**src/rtl/pc_fetch_ctrl.sv**
```systemverilog
// Instruction fetch controller: IDLE/REQ/DONE/ERR handshake with memory, PC tracking and timeout.
// Optional define FETCH_MISALIGN_CHECK_EN rejects unaligned redirects and adds the misalign pulse output.
module pc_fetch_ctrl #(
  parameter logic [31:0] RESET_PC = 32'h0000_0000,
  parameter logic [7:0]  TIMEOUT  = 8'd255
) (
  input  logic        clk,
  input  logic        reset,
  input  logic        fetch_en,
  input  logic        pc_load,
  input  logic [31:0] pc_target,
  input  logic [31:0] mem_rdata,
  input  logic        mem_ready,
  output logic        mem_req,
  output logic [31:0] mem_addr,
  output logic [31:0] PC,
  output logic [31:0] RD,
  output logic        IRWrite,
  output logic        busy,
  output logic        fetch_err
`ifdef FETCH_MISALIGN_CHECK_EN
  ,
  output logic        misalign
`endif
);

  localparam int unsigned XLEN  = 32;
  localparam int unsigned CNT_W = 8;

  typedef enum logic [1:0] {IDLE, REQ, DONE, ERR} state_e;

  state_e            state_q, state_d;
  logic [XLEN-1:0]   pc_next_q, pc_next_d;
  logic [XLEN-1:0]   mem_addr_q, mem_addr_d;
  logic [XLEN-1:0]   pc_q, pc_d;
  logic [XLEN-1:0]   rd_q, rd_d;
  logic [XLEN-1:0]   pend_addr_q, pend_addr_d;
  logic              pend_q, pend_d;
  logic [CNT_W-1:0]  wait_q, wait_d;
  logic [CNT_W-1:0]  wait_inc;
  logic              mem_req_q, mem_req_d;
  logic              irwrite_q, irwrite_d;
  logic              busy_q, busy_d;
  logic              err_q, err_d;
  logic              mis_q, mis_d;
  logic              load_ok;
  logic [XLEN-1:0]   load_tgt;

  assign wait_inc = wait_q + CNT_W'(1);

  // Qualify redirect requests: reject or force-align the low address bits
  always_comb begin
    mis_d = 1'b0;
`ifdef FETCH_MISALIGN_CHECK_EN
    load_ok  = pc_load && (pc_target[1:0] == 2'b00);
    load_tgt = pc_target;
    mis_d    = pc_load && (pc_target[1:0] != 2'b00);
`else
    load_ok  = pc_load;
    load_tgt = {pc_target[XLEN-1:2], 2'b00};
`endif
  end

`ifndef FETCH_MISALIGN_CHECK_EN
  logic unused_tgt_lsb;
  assign unused_tgt_lsb = ^{pc_target[1:0], mis_q};
`endif

  always_comb begin
    state_d     = state_q;
    pc_next_d   = pc_next_q;
    mem_addr_d  = mem_addr_q;
    pc_d        = pc_q;
    rd_d        = rd_q;
    pend_d      = pend_q;
    pend_addr_d = pend_addr_q;
    wait_d      = wait_q;
    mem_req_d   = 1'b0;
    irwrite_d   = 1'b0;
    busy_d      = 1'b0;
    err_d       = 1'b0;

    unique case (state_q)
      IDLE: begin
        if (load_ok) pc_next_d = load_tgt;
        if (fetch_en) begin
          state_d    = REQ;
          mem_addr_d = load_ok ? load_tgt : pc_next_q;
          wait_d     = '0;
        end
      end
      REQ: begin
        if (load_ok) begin
          pend_d      = 1'b1;
          pend_addr_d = load_tgt;
        end
        if (mem_ready) begin
          rd_d      = mem_rdata;
          pc_d      = mem_addr_q;
          pc_next_d = mem_addr_q + XLEN'(4);
          state_d   = DONE;
        end else begin
          wait_d = wait_inc;
          if (wait_inc >= TIMEOUT) state_d = ERR;
        end
      end
      DONE: begin
        // A redirect seen during the fetch overrides the sequential +4 on return to IDLE
        state_d = IDLE;
        pend_d  = 1'b0;
        if (load_ok)     pc_next_d = load_tgt;
        else if (pend_q) pc_next_d = pend_addr_q;
      end
      default: ;
    endcase

    mem_req_d = (state_d == REQ);
    irwrite_d = (state_d == DONE);
    busy_d    = (state_d != IDLE);
    err_d     = (state_d == ERR);
  end

  always_ff @(posedge clk or posedge reset) begin
    if (reset) begin
      state_q     <= IDLE;
      pc_next_q   <= RESET_PC;
      mem_addr_q  <= RESET_PC;
      pc_q        <= RESET_PC;
      rd_q        <= '0;
      pend_q      <= 1'b0;
      pend_addr_q <= '0;
      wait_q      <= '0;
      mem_req_q   <= 1'b0;
      irwrite_q   <= 1'b0;
      busy_q      <= 1'b0;
      err_q       <= 1'b0;
      mis_q       <= 1'b0;
    end else begin
      state_q     <= state_d;
      pc_next_q   <= pc_next_d;
      mem_addr_q  <= mem_addr_d;
      pc_q        <= pc_d;
      rd_q        <= rd_d;
      pend_q      <= pend_d;
      pend_addr_q <= pend_addr_d;
      wait_q      <= wait_d;
      mem_req_q   <= mem_req_d;
      irwrite_q   <= irwrite_d;
      busy_q      <= busy_d;
      err_q       <= err_d;
      mis_q       <= mis_d;
    end
  end

  assign mem_req   = mem_req_q;
  assign mem_addr  = mem_addr_q;
  assign PC        = pc_q;
  assign RD        = rd_q;
  assign IRWrite   = irwrite_q;
  assign busy      = busy_q;
  assign fetch_err = err_q;
`ifdef FETCH_MISALIGN_CHECK_EN
  assign misalign  = mis_q;
`endif

endmodule

```
**config.mk**
```make
export PLATFORM = asap7
export DESIGN_NAME = pc_fetch_ctrl
export DESIGN_NICKNAME = d
export VERILOG_FILES = /design/src/rtl/pc_fetch_ctrl.sv
export SDC_FILE = /design/constraint.sdc
export NUM_CORES = 1
export LEC_CHECK = 0
export BUFFER_PORTS_ARGS = -buffer_cell BUFx2_ASAP7_75t_R
export CAP_MARGIN = 10
export CORE_ASPECT_RATIO = 0.9
export CORE_MARGIN = 1
export CORE_UTILIZATION = 29
export CORNER = BC
export CTS_BUF_LIST = BUFx4_ASAP7_75t_R BUFx8_ASAP7_75t_R
export DETAILED_ROUTE_END_ITERATION = 7
export SLEW_MARGIN = 15
export SYNTH_ARGS = -nofsm -noshare
export SYNTH_HDL_FRONTEND = slang
export SYNTH_SLANG_ARGS = --single-unit
```
**constraint.sdc**
```tcl
# times in ps, capacitances in fF
create_clock -name clk -period 345 [get_ports clk]
set_input_delay 17.25 -clock clk [delete_from_list [all_inputs] [get_ports clk]]
set_output_delay 17.25 -clock clk [all_outputs]
set_load 10 [all_outputs]
```
======== Word-level counts from Yosys, hierarchy flattened ========
Cells that the tools add are included.
storage, ports and cells
  flip-flop bits (word level) ............. 173
  latch bits .............................. 0
  memory bits (writable) .................. 0
  memory bits (read-only) ................. 0
  output and inout port bits .............. 100
  memories kept ........................... 0
operators by class
  add/sub/neg operators ................... 2
  $mul .................................... 0
  div/mod/pow operators ................... 0
  $lt $le $gt $ge ......................... 1
  equality and inequality tests ........... 10
  shifts and indexed selects .............. 0
  mux-type cells .......................... 14
  bitwise logic cells ..................... 0
  reduce and logical (&&, ||, !) cells .... 11
operator list
  operator                 number
  $mux W32                 4
  $pmux W32 S3             1
  $add A32 B3 Y32 const B  1
  $mux W8                  2
  $pmux W8 S2              1
  $add A8 B1 Y8 const B    1
  $ge A8 B8 Y1 const B     1
  $ne A2 B2 Y1 const B     4
  $reduce_and A2 Y1        4
  $eq A2 B2 Y1 const B     3
  $mux W2                  3
  $pmux W2 S3              1
  $reduce_and A3 Y1        2
  $reduce_bool A2 Y1       3
  $eq A2 B1 Y1 const B     2
  $ne A3 B3 Y1 const B     1
  $reduce_bool A3 Y1       1
  $logic_not A2 Y1         1
  $pmux W1 S2              1
  $mux W1                  1

======== Logic depth before layout (Yosys ltp) ========
Gate-level depths: netlist of the first run.
  depth in word-level cells ............... 6
  mapped depth ............................ 8

======== Worst setup path after synthesis of the first run ========
OpenSTA, ideal clock, no wires.
  path kind ............................... reg2reg
  start point ............................. register mem_addr_q[5] (netlist: mem_addr[5])
  end point ............................... register pc_next_q[19]
  library setup time ...................... 5.7 ps
  data arrival time ....................... 235.5 ps
  data required time ...................... 339.3 ps
  setup slack ............................. 103.8 ps
  cell stages (with the launch flop) ...... 8
  path buffers ............................ 2
  cell sequence ........................... DFFASRHQNx1 OR5x1 BUFx6f OR4x2 BUFx6f OR4x1 XNOR2x1 AO221x2
on the way
  cells in the longest elaborated chain, start to end .. 3
RTL lines
  element                 line  source
  start, declared         34    logic [XLEN-1:0] mem_addr_q, mem_addr_d;
  start signal, assigned  141   mem_addr_q <= mem_addr_d;
  $add A32 B3 Y32         100   pc_next_d = mem_addr_q + XLEN'(4);
  $mux W32                97    if (mem_ready) begin
  $pmux W32 S3            83    unique case (state_q)
  end signal, assigned    140   pc_next_q <= pc_next_d;
  end, declared           33    logic [XLEN-1:0] pc_next_q, pc_next_d;
Every way passes these cells. The select of a mux whose other input is x is not followed.
A chain may end at the register's enable or synchronous reset.

======== Worst setup path in the final report of the first run ========
  start point ............................. register mem_addr_q[2] (netlist: mem_addr[2])
  end point ............................... register pc_next_q[21]
Same word-level chain as after synthesis.

==> results_dict.tcl, run 1 <==
set metrics [dict create \
    status "completed" \
    wirelength_um 3580 \
    cts_tree "built" \
    hold_viol_final 0 \
    ys_async_sr_fraction_pct 100 \
    arrival_ps 321 \
    io_pins 169 \
    core_um2 472 \
    min_path_type "primary input to flop" \
    yosysTopAreaCellShare_pct 47.3 \
    via_per_inst 7.00 \
    grt_pass1_wl_um 5440 \
    area_delta_synth_final_pct 27.2 \
    synth_flop_cell "DFFASRHQNx1" \
    firstDrtPassIters 5 \
    cts.htree.levels 4 \
    mappedNetlistArea_um2 139 \
    worst_ep_required_time_ps 381 \
    die_y_um 22.7 \
    slew_headroom_pct 50.0 \
    wl_m3_um 1770 \
    die_w_um 25.1 \
    diodes 0 \
    ys_top_cells_by_count "DFFASRHQNx1 (173), INVx1 (130), OA21x2 (116), NAND2x1 (103)" \
    clk_path_buf_depth 2 \
    first_global_vias 10200 \
    die_area_um2 570 \
    io_buffers 166 \
    cts.sinks 173 \
    nets 1484 \
    post-cts-setup-buffers 0 \
    max-cap-violations 0 \
    grt_max_degree 57 \
    drc 0 \
    ir_worst_vdd_mv 7.01 \
    ant_nets 0 \
    wl_m2_um 1350 \
    cts_resized 0 \
    synth_most_common_cell "DFFASRHQNx1" \
    via_count 11100 \
    report.final.slew_viol_count 0 \
    cts-root-buf "BUFx8" \
    cp-start-kind "flop" \
    start_util_pct 29.4 \
    final_area_um2 176 \
    grt_usage_pct 7.73 \
    r2r_cells 5 \
    overflow 0 \
    dr_wl_m4_um 324 \
    timing_worst_slew_pin_value_ps 160 \
    skew_ps 11.2 \
    rsz0062_at_grt "no" \
    rows 76 \
    end_kind "flop" \
    ys_seq_elements 173 \
    syn_inst 947 \
    clk_latency_ps 59 \
    p_leak_nw 85.4 \
    power_density_nw_per_um2 29100 \
    min_period_over_period_pct 82.7 \
    clk_pin_slew_ps 15 \
    clock.fmax_mhz 3500 \
    min_period_ps 285 \
    ys_seq_area_share_pct 47.3 \
    yosysTopAreaCell "DFFASRHQNx1" \
    dpl.hpwl_um 2280 \
    totalPowerFinal_w 0.00514 \
    cts_buffers 17 \
    synth_area_per_cell_um2 0.146 \
    hold_depth 4 \
    critPathKind "flop to flop" \
    setup-tns-final_ps 0 \
    ys.warnings.count 1 \
    synth_cell_types 35 \
    first_iter_violations 296 \
    synth.area.top_cells "DFFASRHQNx1 (47%), OA21x2 (8.5%), NAND2x1 (6.5%), AO21x1 (4.6%), INVx1 (4.1%)" \
    drive_gt1_share_pct 43.0 \
    hold_buffers 160 \
    gp_congestion 0.545 \
    crit_fanout 16 \
    wl_per_cell_um 2.27 \
    setup_viol 0 \
    place_area_um2 159 \
]
-- per-layer routing --
layer / share of wire (%) / track usage, % / vias to the layer above
M3: 49 / 15.5 / 654
M5: 3.9 / 2.45 / 0
M2: 38 / 17.3 / 6249
M6: 0 / 0 / 0
M7: 0 / 0 / -
M1: - / - / 3997
M4: 9.0 / 2.63 / 153
-- where the power goes --
part / internal (W) / switching [W]
clock: 0.000276 / 0.000318
combinational: 0.00119 / 0.00173
sequential: 0.00129 / 0.000335
total: 0.00276 / 0.00238
-- logic make-up after synthesis --
family,after synthesis,share of synthesized area (%)
flops,173,47.3
buf+inv,211,8.59
xor+xnor,19,2.25
compound gates,347,29.1
simple gates,196,12.8
other cells,1,0.0315
-- registers in the layout, indices dropped and copies added, names as in the netlist, 2 cells and up --
register / cells
pc_next_q: 32
mem_addr: 32
RD: 32
state_q: 2
pend_addr_q: 30
PC: 32
wait_q: 8
-- path summary, 6_finish.rpt --
path                       slack (ps)                startpoint                           to
max in group asynchronous         228                     reset    pc_next_q[22]$_DFFE_PP0P_
hold reg to reg                    40  pc_next_q[2]$_DFFE_PP0P_     pc_next_q[2]$_DFFE_PP0P_
setup / recovery                   60   mem_addr[2]$_DFFE_PP0P_    pc_next_q[21]$_DFFE_PP0P_
setup reg to reg                   60   mem_addr[2]$_DFFE_PP0P_    pc_next_q[21]$_DFFE_PP0P_
min in group asynchronous           8                     reset            PC[6]$_DFFE_PP0P_
hold / removal                      3             pc_target[25]  pend_addr_q[25]$_DFFE_PP0P_
-- cells in the final DEF (no fill, tap or decap), drive strengths merged --
cell / netlist / final
OR2: 13 / 13
AO22: 3 / 3
BUF: 81 / 377
AND3: 15 / 15
AND2: 15 / 15
OR5: 7 / 7
AO221: 35 / 35
AOI21: 24 / 24
AO32: 2 / 2
OAI21: 11 / 11
OA22: 1 / 1
OA21: 116 / 116
AOI22: 22 / 22
XOR2: 2 / 2
OA222: 1 / 1
CKINVDC: 0 / 3
NOR2: 6 / 6
NAND2: 103 / 103
TIEHI: 1 / 173
AO21: 73 / 73
OR3: 23 / 23
OR4: 14 / 14
OA211: 40 / 40
AOI221: 6 / 6
DFFASRHQN: 173 / 173
INV: 130 / 140
XNOR2: 17 / 17
OA31: 13 / 13
-- layout make-up --
cell class | instances | area [um^2]
timing repair buffer | 358 | 26.7
tap | 152 | 4.43
clock inverter | 13 | 1.88
tie | 173 | 7.57
fill | 2193 | 296
multi-input combinational | 562 | 61.2
sequential | 173 | 65.6
clock buffer | 19 | 3.32
inverter | 130 | 5.74
-- metrics by stage --
step | hold WS, ps | setup slack, ps | cells | util, %
2_1_floorplan | 20.7 | 2.06 | 1119 | -
3_3_place_gp | 33.7 | 75.3 | 1377 | 33.6
3_5_place_dp | 33.7 | 72.6 | 1377 | 33.6
4_1_cts | 0.804 | 69.7 | 1569 | 37.2
5_1_grt | 0.517 | 52.1 | 1580 | 37.4
6_report | 3.36 | 59.7 | 1580 | 37.4
-- worst max-delay path, stage by stage, from the launching register on --
cell	delay [ps]
DFFASRHQNx1	61
OR5x1	54
OR4x2	58
OR3x4	40
XNOR2x2	22
AO221x1	17
(Power assumes the default switching activity.)
==> inputs of run 2 (changes only) <==
- clock period: 345 -> 280 ps (I/O delays scaled with it)
==> run 2 against run 1 <==
  * Global-route usage is 0.050 points lower
  * Hold slack better by 0.47 ps
  * Critical path depth stayed put
  * Die area unchanged
  * Maximum frequency increased by 18%
  * Combinational power rose by 30%
  * First-iteration DRC count decreased by 0.34%
  * Register-to-register slack lost 21 ps
  * Highest routed layer unchanged
  * Sequential power increased by 18%
  * Cell count grew 1.5%
  * Design area increased by 1.1%
  * Largest power group unchanged
==> results_dict.tcl, run 2 (synthesis results as in run 1) <==
set metrics [dict create \
    status "completed" \
    clk_pin_slew_ps 15 \
    wl_m2_um 1360 \
    ir_worst_vdd_mv 7.93 \
    gp_congestion 0.541 \
    cts-root-buf "BUFx8" \
    cp-start-kind "flop" \
    clk_latency_ps 52 \
    clk_path_buf_depth 2 \
    area_delta_synth_final_pct 28.6 \
    grt_max_degree 73 \
    hold_depth 4 \
    via_count 11000 \
    crit_family "simple AND/OR/NAND/NOR gates" \
    clock.fmax_mhz 4150 \
    wl_per_cell_um 2.23 \
    whs_endpoint "pend_addr_q[23]$_DFFE_PP0P_" \
    arrival_ps 278 \
    cts.htree.levels 4 \
    crit_buf_inv 0 \
    dpl.hpwl_um 2310 \
    crit_fanout 16 \
    min_period_over_period_pct 86.1 \
    min_path_type "primary input to flop" \
    r2r_cells 5 \
    timing_worst_slew_pin_value_ps 186 \
    cp-startpoint "mem_addr[6]$_DFFE_PP0P_" \
    start_util_pct 29.4 \
    skew_ps 4.31 \
    report.final.slew_viol_count 0 \
    first_iter_violations 295 \
    final_cell_count_no_fill 1604 \
    critPathKind "flop to flop" \
    slew_headroom_pct 41.8 \
    drive_gt1_share_pct 43.9 \
    r2r_start "mem_addr[6]$_DFFE_PP0P_" \
    end_kind "flop" \
    r2r_end "pc_next_q[21]$_DFFE_PP0P_" \
    worst_ep_required_time_ps 317 \
    cts_tree "built" \
    dpl.cell_count 1395 \
    grt_pass1_wl_um 5440 \
    io_buffers 166 \
    wl_m3_um 1760 \
    min_period_ps 241 \
    wirelength_um 3570 \
    setup-tns-final_ps 0 \
    crit_chain "OR5x1 -> OR4x2 -> OR3x4 -> XNOR2x2 -> AO221x1" \
    crit_slowest_cell "OR4x2" \
    hold_viol_final 0 \
    cpPeakStageDelay_ps 52 \
    via_per_inst 6.89 \
    ant_nets 0 \
    rows 76 \
    die_area_um2 570 \
    p_leak_nw 87.3 \
    totalPowerFinal_w 0.00646 \
    drc 0 \
    grt_usage_pct 7.68 \
    core_um2 472 \
    first_global_vias 10100 \
    die_w_um 25.1 \
    cts_buffers 17 \
    cts_resized 0 \
    nets 1508 \
    rsz0062_at_grt "no" \
    cts.sinks 173 \
    firstDrtPassIters 4 \
    final_common_cell "BUFx2" \
    io_pins 169 \
    dr_wl_m4_um 333 \
    reg2reg_slack_ps 39 \
    overflow 0 \
    die_y_um 22.7 \
    setup_viol 0 \
    layout_common_cells "BUFx2 (343), DFFASRHQNx1 (173), TIEHIx1 (173)" \
    post-cts-setup-buffers 0 \
    hold_start "pc_target[23]" \
    power_density_nw_per_um2 36200 \
    diodes 0 \
    max-cap-violations 0 \
]
-- run 2: cell types whose count changed in the layout (fill, tap and decap cells not counted), sizes merged --
cell / change
BUF: +27
INV: -1
CKINVDC: -2
-- run 2: what timing repair did --
item,in CTS,in global routing
hold buffers,175,2
endpoints found under the setup margin,0,0
hold endpoints to repair,162,3
-- run 2: per-layer routing --
metal  share of wire [%]  global-route usage, %
M2                    38                   17.7
M3                    49                   15.2
M4                   9.3                   2.62
M5                   3.3                   2.17
M6                     0                      0
M7                     0                      0
-- run 2: worst min-delay path, delay by kind of cell --
kind	cells	cell delay, ps
buffers and inverters	3	37
AOI/OAI and AO/OA	1	16
-- run 2: where the power goes --
group          total [W]  internal (W)  switching [W]
Combinational    0.00379       0.00156        0.00223
Clock           0.000747      0.000371       0.000376
Sequential       0.00192       0.00159       0.000333
Total            0.00646       0.00353        0.00294
-- run 2: worst max path at each step --
stage | slack (ps) | to | depth (start not counted)
2_1_floorplan | 39 | pc_next_q[19]$_DFFE_PP0P_ | 7
3_3_place_gp | 46 | pc_next_q[21]$_DFFE_PP0P_ | 5
3_5_place_dp | 44 | pc_next_q[21]$_DFFE_PP0P_ | 5
4_1_cts | 41 | pc_next_q[18]$_DFFE_PP0P_ | 5
5_1_grt | 35 | pc_next_q[21]$_DFFE_PP0P_ | 5
6_report | 39 | pc_next_q[21]$_DFFE_PP0P_ | 5
-- run 2: metrics by stage --
step	hold slack (ps)	utilization [%]	setup slack [ps]	instance area, um^2
2_1_floorplan	17.5	-	38.8	146
3_3_place_gp	30.4	34.0	46.4	160
3_5_place_dp	30.5	34.0	44.4	160
4_1_cts	0.0244	37.8	40.9	178
5_1_grt	0.314	37.8	34.6	178
6_report	3.83	37.8	38.8	178
-- run 2: area by class of cell --
type / instances / area, um^2
Inverter: 130 / 5.76
Sequential cell: 173 / 65.6
Tap cell: 152 / 4.43
Fill cell: 2299 / 294
Multi-Input combinational cell: 562 / 61.2
Timing Repair Buffer: 382 / 28.9
Tie cell: 173 / 7.57
Clock inverter: 10 / 1.17
Clock buffer: 22 / 3.78
